==> src/rtl/sequential_multiplicator_arbiter.sv <==
// Round-robin front end sharing one sequential multiplier among NUM_REQ requesters.
// Optional WAIT watchdog enabled by defining SEQ_MUL_ARB_TIMEOUT_EN.
module sequential_multiplicator_arbiter #(
  parameter int WIDTH          = 8,
  parameter int NUM_REQ        = 4,
  parameter int ID_W           = 2,
  parameter int TIMEOUT_CYCLES = 64
) (
  input  logic                     clock,
  input  logic                     reset_in,
  input  logic [NUM_REQ-1:0]       req_valid_in,
  output logic [NUM_REQ-1:0]       req_ready_out,
  input  logic [NUM_REQ*WIDTH-1:0] req_multiplicand_in,
  input  logic [NUM_REQ*WIDTH-1:0] req_multiplier_in,
  output logic                     resp_valid_out,
  input  logic                     resp_ready_in,
  output logic [ID_W-1:0]          resp_id_out,
  output logic [2*WIDTH-1:0]       resp_product_out,
  output logic                     resp_overflow_out,
  output logic                     resp_error_out,
  output logic [WIDTH-1:0]         mul_multiplicand_out,
  output logic [WIDTH-1:0]         mul_multiplier_out,
  output logic                     mul_start_out,
  output logic                     mul_reset_out,
  input  logic                     mul_done_in,
  input  logic [2*WIDTH-1:0]       mul_product_in,
  input  logic                     mul_overflow_in
);

  typedef enum logic [1:0] {
    S_IDLE  = 2'd0,
    S_START = 2'd1,
    S_WAIT  = 2'd2,
    S_RESP  = 2'd3
  } state_t;

  if (NUM_REQ < 2 || TIMEOUT_CYCLES < 1 || (1 << ID_W) < NUM_REQ) begin : g_bad_params
    $error("sequential_multiplicator_arbiter: illegal parameter set");
  end

  state_t             state_q, state_d;
  logic [ID_W-1:0]    rr_q, rr_d;
  logic [ID_W-1:0]    id_q, id_d;
  logic [WIDTH-1:0]   mcand_q, mcand_d;
  logic [WIDTH-1:0]   mplier_q, mplier_d;
  logic               start_q, start_d;
  logic [2*WIDTH-1:0] product_q, product_d;
  logic               overflow_q, overflow_d;
  logic               resp_valid_q, resp_valid_d;
  logic               done_prev_q;

  logic               grant_found_s;
  logic [ID_W-1:0]    grant_idx_s;
  logic [ID_W-1:0]    cand_s;
  logic [WIDTH-1:0]   sel_mcand_s;
  logic [WIDTH-1:0]   sel_mplier_s;
  logic [NUM_REQ-1:0] req_ready_s;
  logic               done_rise_s;

  assign done_rise_s = mul_done_in & ~done_prev_q;

  // Round-robin search: first valid requester at or after the pointer, wrapping.
  always_comb begin
    grant_found_s = 1'b0;
    grant_idx_s   = '0;
    cand_s        = '0;
    for (int k = 0; k < NUM_REQ; k++) begin
      cand_s = ID_W'((int'(rr_q) + k) % NUM_REQ);
      if (!grant_found_s && req_valid_in[cand_s]) begin
        grant_found_s = 1'b1;
        grant_idx_s   = cand_s;
      end else begin
        grant_found_s = grant_found_s;
      end
    end
  end

  // Operand mux for the winning requester.
  always_comb begin
    sel_mcand_s  = '0;
    sel_mplier_s = '0;
    for (int k = 0; k < NUM_REQ; k++) begin
      if (grant_idx_s == ID_W'(k)) begin
        sel_mcand_s  = req_multiplicand_in[k*WIDTH +: WIDTH];
        sel_mplier_s = req_multiplier_in[k*WIDTH +: WIDTH];
      end else begin
        sel_mcand_s  = sel_mcand_s;
        sel_mplier_s = sel_mplier_s;
      end
    end
  end

  // Accept is combinational so the transfer completes on the grant edge.
  always_comb begin
    req_ready_s = '0;
    if (state_q == S_IDLE && grant_found_s) begin
      req_ready_s[grant_idx_s] = 1'b1;
    end else begin
      req_ready_s = '0;
    end
  end

`ifdef SEQ_MUL_ARB_TIMEOUT_EN
  localparam int CNT_W = $clog2(TIMEOUT_CYCLES + 1);

  logic [CNT_W-1:0] cnt_q, cnt_d;
  logic             abort_q, abort_d;
  logic             error_q, error_d;

  // Next-state and datapath with the WAIT watchdog.
  always_comb begin
    state_d      = state_q;
    rr_d         = rr_q;
    id_d         = id_q;
    mcand_d      = mcand_q;
    mplier_d     = mplier_q;
    start_d      = 1'b0;
    product_d    = product_q;
    overflow_d   = overflow_q;
    resp_valid_d = resp_valid_q;
    cnt_d        = cnt_q;
    abort_d      = 1'b0;
    error_d      = error_q;
    case (state_q)
      S_IDLE: begin
        if (grant_found_s) begin
          mcand_d  = sel_mcand_s;
          mplier_d = sel_mplier_s;
          id_d     = grant_idx_s;
          rr_d     = ID_W'((int'(grant_idx_s) + 1) % NUM_REQ);
          start_d  = 1'b1;
          state_d  = S_START;
        end else begin
          state_d = S_IDLE;
        end
      end
      S_START: begin
        cnt_d   = '0;
        state_d = S_WAIT;
      end
      S_WAIT: begin
        if (done_rise_s) begin
          product_d    = mul_product_in;
          overflow_d   = mul_overflow_in;
          error_d      = 1'b0;
          resp_valid_d = 1'b1;
          state_d      = S_RESP;
        end else if (cnt_q == CNT_W'(TIMEOUT_CYCLES - 1)) begin
          // Watchdog expiry: pulse the multiplier reset and report an error response.
          product_d    = '0;
          overflow_d   = 1'b0;
          error_d      = 1'b1;
          abort_d      = 1'b1;
          resp_valid_d = 1'b1;
          state_d      = S_RESP;
        end else begin
          cnt_d   = cnt_q + CNT_W'(1);
          state_d = S_WAIT;
        end
      end
      S_RESP: begin
        if (resp_ready_in) begin
          resp_valid_d = 1'b0;
          state_d      = S_IDLE;
        end else begin
          state_d = S_RESP;
        end
      end
      default: begin
        resp_valid_d = 1'b0;
        state_d      = S_IDLE;
      end
    endcase
  end

  // Watchdog registers.
  always_ff @(posedge clock or negedge reset_in) begin
    if (!reset_in) begin
      cnt_q   <= '0;
      abort_q <= 1'b0;
      error_q <= 1'b0;
    end else begin
      cnt_q   <= cnt_d;
      abort_q <= abort_d;
      error_q <= error_d;
    end
  end

  assign resp_error_out = error_q;
  assign mul_reset_out  = reset_in & ~abort_q;
`else
  // Next-state and datapath; WAIT lasts until the multiplier completes.
  always_comb begin
    state_d      = state_q;
    rr_d         = rr_q;
    id_d         = id_q;
    mcand_d      = mcand_q;
    mplier_d     = mplier_q;
    start_d      = 1'b0;
    product_d    = product_q;
    overflow_d   = overflow_q;
    resp_valid_d = resp_valid_q;
    case (state_q)
      S_IDLE: begin
        if (grant_found_s) begin
          mcand_d  = sel_mcand_s;
          mplier_d = sel_mplier_s;
          id_d     = grant_idx_s;
          rr_d     = ID_W'((int'(grant_idx_s) + 1) % NUM_REQ);
          start_d  = 1'b1;
          state_d  = S_START;
        end else begin
          state_d = S_IDLE;
        end
      end
      S_START: begin
        state_d = S_WAIT;
      end
      S_WAIT: begin
        if (done_rise_s) begin
          product_d    = mul_product_in;
          overflow_d   = mul_overflow_in;
          resp_valid_d = 1'b1;
          state_d      = S_RESP;
        end else begin
          state_d = S_WAIT;
        end
      end
      S_RESP: begin
        if (resp_ready_in) begin
          resp_valid_d = 1'b0;
          state_d      = S_IDLE;
        end else begin
          state_d = S_RESP;
        end
      end
      default: begin
        resp_valid_d = 1'b0;
        state_d      = S_IDLE;
      end
    endcase
  end

  assign resp_error_out = 1'b0;
  assign mul_reset_out  = reset_in;
`endif

  // Main state and datapath registers; done_prev samples every cycle for edge detection.
  always_ff @(posedge clock or negedge reset_in) begin
    if (!reset_in) begin
      state_q      <= S_IDLE;
      rr_q         <= '0;
      id_q         <= '0;
      mcand_q      <= '0;
      mplier_q     <= '0;
      start_q      <= 1'b0;
      product_q    <= '0;
      overflow_q   <= 1'b0;
      resp_valid_q <= 1'b0;
      done_prev_q  <= 1'b0;
    end else begin
      state_q      <= state_d;
      rr_q         <= rr_d;
      id_q         <= id_d;
      mcand_q      <= mcand_d;
      mplier_q     <= mplier_d;
      start_q      <= start_d;
      product_q    <= product_d;
      overflow_q   <= overflow_d;
      resp_valid_q <= resp_valid_d;
      done_prev_q  <= mul_done_in;
    end
  end

  assign req_ready_out        = req_ready_s;
  assign resp_valid_out       = resp_valid_q;
  assign resp_id_out          = id_q;
  assign resp_product_out     = product_q;
  assign resp_overflow_out    = overflow_q;
  assign mul_multiplicand_out = mcand_q;
  assign mul_multiplier_out   = mplier_q;
  assign mul_start_out        = start_q;

endmodule

==> config.mk <==
export PLATFORM = ihp-sg13g2
export DESIGN_NAME = sequential_multiplicator_arbiter
export DESIGN_NICKNAME = d
export VERILOG_FILES = /design/src/rtl/sequential_multiplicator_arbiter.sv
export SDC_FILE = /design/constraint.sdc
export NUM_CORES = 1
export LEC_CHECK = 0
export BUFFER_PORTS_ARGS = -buffer_cell sg13g2_buf_2
export CAP_MARGIN = 20
export CORE_ASPECT_RATIO = 0.5
export CORE_UTILIZATION = 35
export CTS_CLUSTER_DIAMETER = 80
export CTS_CLUSTER_SIZE = 7
export DETAILED_ROUTE_END_ITERATION = 12
export GPL_ROUTABILITY_DRIVEN = 0
export PLACE_DENSITY = 0.64
export SYNTH_ARGS = -nofsm -noshare
export SYNTH_HDL_FRONTEND = slang
export SYNTH_SLANG_ARGS = --single-unit
==> constraint.sdc <==
create_clock -name clock -period 3 [get_ports clock]
set_clock_uncertainty 0.05 [all_clocks]
set_input_delay 0.15 -clock clock [delete_from_list [all_inputs] [get_ports clock]]
set_output_delay 0.15 -clock clock [all_outputs]
set_load 0.02 [all_outputs]
==> impl_metrics.toml, run 1 <==
[run_status]
outcome = "completed"

[clock_tree]
cts_root_buf = "buf_8"
cts_tree = "built"
insertion_delay_ps = 170
clockBufferDepth = 2
cts_buffers = 9
htreeDepth = 3
ctsHoldBuffers = 0
postCtsSetupBuffers = 0
cts.sinks = 42
ctsResizeCount = 0
path_clk_slew_ps = 30

[logic_synthesis]
syn_inst = 260
synthSimpleGateAreaFrac = 0.210
synthXorXnorAreaFrac = 0.00306
synth_cell_types = 30
synth_comb_area_leader = "simple AND/OR/NAND/NOR gates"
synth-compound-area-share = 0.158
syn_area_um2 = 4750
synthMuxAreaShare = 0.0688
avgSynthCellArea_um2 = 18.3
ys_seq_area_frac = 0.433
ys_ff_latch = 42
synth_fp_nets = 349
yosysWarnings = 1

[setup_path]
path_max_fanout = 8
critPathBufInv = 3
crit_path_end_kind = "flip-flop"
critPathSlowestCell = "a221oi_1"
critPathRequiredTime_ps = 3010
r2r_cells = 8
crit_type = "flip-flop to flip-flop"
start_kind = "flip-flop"
crit_cells = 8
crit_top_cell = "buf_1"
slowest_delay_ps = 400
cp_top_family = "compound AO/OA/AOI/OAI gates"
cp_cell_sequence = "nand2_2 -> a221oi_1 -> buf_1 -> buf_1 -> buf_1 -> o21ai_1 -> a221oi_1 -> or3_1"
cp.arrival_ps = 1850

[grt]
grt-ovfl-total = 0
grt_pass1_vias = 2589
grt_pass1_wl_um = 18500
antenna_found_initial = 0
grt_usage = 0.0690
grt_max_degree = 9

[route]
drt_wl_total_um = 12200
vias = 2480
drc = 0
routedWlPerCell_um = 29.6
drt_iter0_markers = 150
ant_nets = 0
drt_first_pass_iters = 4
viasPerCell = 6.00

[placement]
port_buffers = 130
hpwlAfterDp_um = 10200

[timing]
rsz0062_at_grt = "no"
finalSetupViolCount = 0
drv_fanout = 0
fmax_ghz = 0.541
finalHoldViolCount = 0
fin_setup_tns_ps = 0
slew_viol_final = 0
min_period_ps = 1850
max_slew.worst_pin.slew_ps = 469
timing.final.crit_share = 0.616
timing.slew.headroom = 0.813

[finish]
area_delta_synth_final_pct = 24.0
drive_gt1_frac = 0.346
antenna_cells = 0
final_nets = 498

[die]
die_h_um = 117
core_area_um2 = 13000
ioPinCount = 132
fp.dieArea_um2 = 23400
start_util = 0.365
tap_cells = 0
dieWidth_um = 200
placementRows = 21

[pwr]
powerDensity_nw_per_um2 = 429
cellLeakagePower_nw = 479
p_total_w = 0.00253
ir_drop_mv = 2.46

[worst_hold_path]
hold_path.class = "input port to flip-flop"
whs_path_depth = 1

[run]
maxCapViolCount = 0
-- metal layers --
metal   global-route usage  routed length (µm)  up-vias
Metal1                   -                   -     1279
Metal2               0.177                6580     1127
Metal3               0.107                5290       74
Metal4                   0                 356        0
Metal5                   0                   0        -
-- worst register-to-register path, delay by kind of cell, from the launching register on --
| kind | cells | stage delay, ps |
|---|---|---|
| buffers and inverters | 3 | 600 |
| AO/OA/AOI/OAI | 3 | 650 |
| AND/OR/NAND/NOR | 2 | 180 |
| flip-flops | 1 | 250 |
-- layout by cell type, fill, tap and decap left out --
| cell | Yosys | routed |
|---|---|---|
| buf_2 | 5 | 130 |
| dfrbpq_1 | 42 | 42 |
| buf_1 | 4 | 37 |
| o21ai_1 | 35 | 35 |
| nand3b_1 | 33 | 33 |
| mux2_1 | 18 | 18 |
| a221oi_1 | 17 | 17 |
| and2_1 | 17 | 17 |
| a21oi_1 | 16 | 16 |
| or3_1 | 16 | 16 |
| inv_1 | 6 | 12 |
| buf_8 | 14 | 9 |
| nand2_1 | 5 | 5 |
| nand3_1 | 4 | 4 |
| nand2b_1 | 3 | 3 |
| nor2_1 | 3 | 3 |
| nor2b_1 | 2 | 2 |
| a21o_1 | 2 | 2 |
| nor3_1 | 2 | 2 |
| nand4_1 | 2 | 2 |
| nor4_1 | 1 | 1 |
| nor2_2 | 1 | 1 |
| inv_4 | 1 | 1 |
| nand2_2 | 1 | 1 |
| a21oi_2 | 1 | 1 |
| or2_1 | 1 | 1 |
| xor2_1 | 1 | 1 |
| tielo | 1 | 1 |
-- cell families (layout without fill, tap and decap cells) --
group	count (synthesis)	in the layout
compound gates	71	71
xor+xnor	1	1
buf+inv	36	189
flops	42	42
mux	18	18
other cells	1	1
simple gates	91	91
-- per-stage QoR --
step | hold WS [ps] | cells | util | cell area, µm² | setup slack, ps
after floorplan | 132 | 260 | - | 4750 | 1860
after global placement | 202 | 398 | 0.433 | 5640 | 1300
after detailed placement | 206 | 398 | 0.433 | 5640 | 1200
after CTS | 23.0 | 413 | 0.452 | 5890 | 1180
after global routing | 16.1 | 413 | 0.452 | 5890 | 1010
final | 29.7 | 413 | 0.452 | 5890 | 1150
-- cells in the mapped netlist --
library cell	n	area, µm²
nand2_2	1	10.9
nor2b_1	2	18.1
nand4_1	2	21.8
nand3_1	4	36.3
and2_1	17	154
nor2_1	3	21.8
a21oi_2	1	14.5
inv_4	1	10.9
nor4_1	1	10.9
buf_4	4	58.1
inv_1	6	32.7
nor2_2	1	10.9
buf_1	4	29.0
a21oi_1	16	145
a221oi_1	17	247
nor3_1	2	18.1
buf_16	2	90.7
buf_2	5	45.4
o21ai_1	35	318
dfrbpq_1	42	2060
nand2b_1	3	27.2
or3_1	16	203
nand3b_1	33	419
xor2_1	1	14.5
or2_1	1	9.07
tielo	1	7.26
buf_8	14	330
nand2_1	5	36.3
a21o_1	2	25.4
mux2_1	18	327
-- path summary, 6_finish.rpt --
path | start | to | slack (ps)
worst max-delay path | rr_q[1] | mul_multiplier_out[5] | 1150
worst min-delay path | mul_done_in | done_prev_q | 30
worst max register to register | rr_q[1] | mul_multiplier_out[5] | 1150
worst min register to register | resp_valid_out | resp_valid_out | 240
max in group asynchronous | reset_in | resp_product_out[11] | 2040
min in group asynchronous | reset_in | rr_q[1] | 140
-- report_power, final --
group          internal, W  total (W)  switching [W]
sequential         0.00112    0.00120      0.0000876
combinational     0.000432   0.000946       0.000514
clock             0.000226   0.000377       0.000150
-- state kept, by name, summed over array words and instances (netlist names) --
name and count:
resp_id_out 2, resp_valid_out 1, mul_multiplier_out 8, mul_multiplicand_out 8
done_prev_q 1, state_q 2, resp_overflow_out 1, rr_q 2
resp_product_out 16, mul_start_out 1
-- area by class of cell --
| type | instances | area, µm² |
|---|---|---|
| Clock inverter | 6 | 32.7 |
| Inverter | 7 | 43.5 |
| Sequential cell | 42 | 2060 |
| Fill cell | 817 | 7140 |
| Tie cell | 1 | 7.26 |
| Timing Repair Buffer | 167 | 1450 |
| Multi-Input combinational cell | 181 | 2090 |
| Clock buffer | 9 | 212 |
(Power assumes the default switching activity.)
==> inputs of run 2 (changes only) <==
--- a/config.mk
+++ b/config.mk
@@ -13,7 +13,7 @@
 export CTS_CLUSTER_SIZE = 7
 export DETAILED_ROUTE_END_ITERATION = 12
 export GPL_ROUTABILITY_DRIVEN = 0
-export PLACE_DENSITY = 0.64
+export PLACE_DENSITY = 0.67
 export SYNTH_ARGS = -nofsm -noshare
 export SYNTH_HDL_FRONTEND = slang
 export SYNTH_SLANG_ARGS = --single-unit
==> constraint.sdc (replaced) <==
create_clock -name clock -period 1.6 [get_ports clock]
set_clock_uncertainty 0.05 [all_clocks]
set_input_delay 0.08 -clock clock [delete_from_list [all_inputs] [get_ports clock]]
set_output_delay 0.08 -clock clock [all_outputs]
set_load 0.02 [all_outputs]
==> run 2 against run 1 <==
Effect of this change: largest power group unchanged; sequential power is 88% higher; die area did not move; critical path depth unchanged; combinational power grew 89%; cell count increased by 2.7%; setup slack worse by 1000 ps; largest cell class unchanged.
==> impl_metrics.toml, run 2 (same netlist as run 1, synthesis figures left out) <==
[worst_hold_path]
whs_path_depth = 2
holdPathEnd = "resp_product_out[6]"
hold_path.class = "input port to flip-flop"
hp-start = "mul_product_in[6]"

[route]
metal4_wirelength_um = 179
viasPerCell = 5.72
drc = 0
routedWlPerCell_um = 27.2
drt_wl_total_um = 11500
ant_nets = 0
wl_metal2_um = 6350
drt_first_pass_iters = 4
dr_wl_metal3_um = 5010
drt_iter0_markers = 83
vias = 2424

[setup_path]
start_kind = "flip-flop"
path_max_fanout = 8
r2r_start = "rr_q[1]"
crit_path_end_kind = "flip-flop"
timing.rr.end = "mul_multiplier_out[3]"
crit_type = "flip-flop to flip-flop"
critPathRequiredTime_ps = 1610
cp.arrival_ps = 1460
r2r_cells = 8
r2r_slack_ps = 140

[finish]
multiInputGateArea_um2 = 2090
layout_common_cells = "buf_2, dfrbpq_1, buf_1"
drive_gt1_frac = 0.349
seq_area_um2 = 2060
instances_no_fill = 424
layout_commonest_cell = "buf_2"
fillers = 776
area_delta_synth_final_pct = 26.1
largest_reg_flops = 16
final_nets = 509
design_area_um2 = 5990
antenna_cells = 0

[timing]
min_period_ps = 1460
timing.slew.headroom = 0.908
worst_slack_ps = 144
rsz0062_at_grt = "no"
fmax_ghz = 0.687
timing.final.crit_share = 0.910
finalSetupViolCount = 0
timing.hold.ws_ps = 53.4
max_slew.worst_pin.slew_ps = 231
fin_setup_tns_ps = 0
slew_viol_final = 0
finalHoldViolCount = 0
drv_fanout = 0

[pwr]
cellLeakagePower_nw = 481
ir_drop_mv = 11.1
powerDensity_nw_per_um2 = 792

[clock_tree]
cts_tree = "built"
cts_root_buf = "buf_8"
htreeDepth = 3
cts.sinks = 42
ctsHoldBuffers = 1
insertion_delay_ps = 170
clockBufferDepth = 2
path_clk_slew_ps = 30
ctsResizeCount = 0
cts_buffers = 9
postCtsSetupBuffers = 0

[die]
core_area_um2 = 13000
ioPinCount = 132
tap_cells = 0
start_util = 0.365
dieWidth_um = 200
fp.dieArea_um2 = 23400
placementRows = 21
die_h_um = 117

[grt]
grt-ovfl-total = 0
grt_pass1_wl_um = 17400
antenna_found_initial = 0
grt_pass1_vias = 2562
grt_max_degree = 9
grt_usage = 0.0643

[placement]
postPlaceCellArea_um2 = 5730
place_inst = 408
port_buffers = 130
place_worst_setup_slack_ps = 160
hpwlAfterDp_um = 9630

[run_status]
outcome = "completed"

[run]
maxCapViolCount = 0
## run 2: cell types whose count changed in the layout (fill, tap and decap cells not counted)
cell	delta
buf_2	+5
dlygate4sd3_1	+1
buf_1	+5
## run 2: worst max-delay path, stage by stage (launching register included)
cell and delay [ps]:
dfrbpq_1 250, nand2_2 80, a221oi_1 150, buf_2 160, buf_1 140, buf_1 140, o21ai_1 90, a221oi_1 170
or3_1 110
## run 2: power by group
part	total, W	switching (W)	internal [W]
clock network	0.000703	0.000278	0.000424
registers	0.00225	0.000158	0.00209
logic	0.00179	0.000958	0.000832
## run 2: how the worst max path moves through the flow
stage | from | to | slack, ps | cells past startpoint
finish | rr_q[1] | mul_multiplier_out[3] | 140 | 8
global route | rr_q[1] | mul_multiplier_out[3] | 40 | 8
CTS | rr_q[1] | req_ready_out[0] | 150 | 7
detailed placement | rr_q[1] | mul_multiplier_out[4] | 160 | 8
global placement | rr_q[1] | mul_multiplier_out[4] | 220 | 8
floorplan | rr_q[1] | mul_multiplicand_out[0] | 460 | 8
## run 2: through the flow
stage / util / total power, W
after global placement: 0.439 / 0.00407
after floorplan: - / 0.00360
after detailed placement: 0.439 / 0.00407
after CTS: 0.459 / 0.00479
final: 0.459 / 0.00474
after global routing: 0.459 / 0.00502
## run 2: layout make-up
cell class	count	share of cell area
Clock inverter	6	0.00545
Tie cell	1	0.00121
Sequential cell	42	0.344
Inverter	7	0.00727
Timing Repair Buffer	178	0.258
Multi-Input combinational cell	181	0.349
Clock buffer	9	0.0355
## run 2: per-layer routing
| metal | vias to the layer above | share of wire | track usage |
|---|---|---|---|
| Metal5 | - | 0 | 0 |
| Metal2 | 1090 | 0.55 | 0.162 |
| Metal3 | 33 | 0.43 | 0.102 |
| Metal1 | 1301 | - | - |
| Metal4 | 0 | 0.016 | 0 |
==> inputs of run 3 (changes only) <==
--- a/config.mk
+++ b/config.mk
@@ -13,7 +13,6 @@
 export CTS_CLUSTER_SIZE = 7
 export DETAILED_ROUTE_END_ITERATION = 12
 export GPL_ROUTABILITY_DRIVEN = 0
-export PLACE_DENSITY = 0.67
 export SYNTH_ARGS = -nofsm -noshare
 export SYNTH_HDL_FRONTEND = slang
 export SYNTH_SLANG_ARGS = --single-unit
==> run 3 against run 2 <==
Effect of this change: sequential share of layout area barely moved; setup slack improved by 30 ps; die area stayed put; largest power group unchanged; via count down 1.1%; clock-buffer cell count did not move; clock power down 2%; critical path depth shrank 1; largest cell class unchanged; combinational power about the same; sequential power is essentially flat.
==> impl_metrics.toml, run 3 (same netlist as run 1, synthesis figures left out) <==
[timing]
drv_fanout = 0
finalHoldViolCount = 0
timing.final.crit_share = 0.891
min_period_ps = 1430
fmax_ghz = 0.701
fin_setup_tns_ps = 0
timing.slew.headroom = 0.856
timing.hold.ws_ps = 52.6
slew_viol_final = 0
rsz0062_at_grt = "no"
finalSetupViolCount = 0
max_slew.worst_pin.slew_ps = 360

[finish]
largest_reg_flops = 16
area_delta_synth_final_pct = 25.9
instances_no_fill = 422
layout_common_cells = "buf_2, dfrbpq_1, buf_1"
fillers = 824
drive_gt1_frac = 0.355
antenna_cells = 0
final_nets = 507
layout_commonest_cell = "buf_2"

[grt]
grt_pass1_vias = 2639
grt_usage = 0.0634
grt-ovfl-total = 0
antenna_found_initial = 0
grt_pass1_wl_um = 17000
grt_max_degree = 9

[setup_path]
critPathRequiredTime_ps = 1470
r2r_cells = 8
crit_path_end_kind = "primary output"
r2r_slack_ps = 200
crit_type = "flip-flop to primary output"
timing.rr.end = "mul_multiplicand_out[2]"
cp.arrival_ps = 1300
path_max_fanout = 8
start_kind = "flip-flop"
r2r_start = "rr_q[1]"

[die]
core_area_um2 = 13000
placementRows = 21
ioPinCount = 132
fp.dieArea_um2 = 23400
dieWidth_um = 200
die_h_um = 117
tap_cells = 0
start_util = 0.365

[run]
maxCapViolCount = 0

[placement]
port_buffers = 130
place_inst = 404
hpwlAfterDp_um = 9580

[worst_hold_path]
holdPathEnd = "resp_product_out[4]"
whs_path_depth = 2
hold_path.class = "input port to flip-flop"
hp-start = "mul_product_in[4]"

[clock_tree]
htreeDepth = 3
path_clk_slew_ps = 30
cts_root_buf = "buf_8"
clockBufferDepth = 2
cts_buffers = 9
cts_tree = "built"
cts.sinks = 42
insertion_delay_ps = 170

[pwr]
ir_drop_mv = 14.0
powerDensity_nw_per_um2 = 791
p_total_w = 0.00473
cellLeakagePower_nw = 470

[route]
viasPerCell = 5.68
routedWlPerCell_um = 27.0
drc = 0
drt_wl_total_um = 11400
drt_first_pass_iters = 4
vias = 2397
drt_iter0_markers = 76
ant_nets = 0

[run_status]
outcome = "completed"
==> run 3: cell types whose count changed in the layout (fill, tap and decap cells not counted), sizes merged <==
cell and delta:
buf -2
==> run 3: how the worst max path moves through the flow <==
stage                    start                 endpoint  slack, ps
5_1_grt                rr_q[1]         req_ready_out[1]         40
3_5_place_dp           rr_q[1]  mul_multiplicand_out[2]        210
4_1_cts             state_q[0]         req_ready_out[3]         50
6_report               rr_q[1]         req_ready_out[0]        170
2_1_floorplan          rr_q[1]  mul_multiplicand_out[0]        460
3_3_place_gp   req_valid_in[2]  mul_multiplicand_out[6]        200
==> run 3: area by class of cell <==
| class | instances | area, µm² | area share |
|---|---|---|---|
| multi-input combinational | 181 | 2090 | 0.349 |
| sequential | 42 | 2060 | 0.344 |
| timing repair buffer | 176 | 1540 | 0.258 |
| clock buffer | 9 | 212 | 0.0355 |
| inverter | 7 | 43.5 | 0.00728 |
| clock inverter | 6 | 32.7 | 0.00546 |
| tie | 1 | 7.26 | 0.00121 |
==> run 3: power breakdown <==
| group | total, W | internal, W | switching (W) |
|---|---|---|---|
| sequential | 0.00225 | 0.00209 | 0.000159 |
| combinational | 0.00179 | 0.000834 | 0.000957 |
| clock | 0.000690 | 0.000424 | 0.000266 |
==> run 3: critical path: stages, from the launching register on <==
cell	delay, ps
dfrbpq_1	250
nand2_2	80
a221oi_1	160
buf_1	190
buf_2	150
nor2_1	100
nor2_1	80
buf_2	110
==> run 3: timing repair <==
| item | in CTS | in global routing |
|---|---|---|
| setup endpoints to repair | 0 | 3 |
| resized for setup | 0 | 1 |
| setup buffers | 0 | 2 |
| hold buffers | 1 | 0 |
| hold endpoints to repair | 1 | 0 |
==> run 3: metrics by stage <==
stage                     cell area [µm²]   util  setup WS (ps)
after global routing                 5980  0.459           36.8
after global placement               5700  0.438            196
after CTS                            5970  0.458           46.2
after detailed placement             5700  0.438            214
final                                5980  0.459            174
after floorplan                      4750      -            459
==> run 3: routing by layer <==
metal	global-route usage	up-vias	routed length, µm
Metal5	0	-	0
Metal2	0.156	1055	6060
Metal1	-	1293	-
Metal4	0	0	283
Metal3	0.103	49	5070
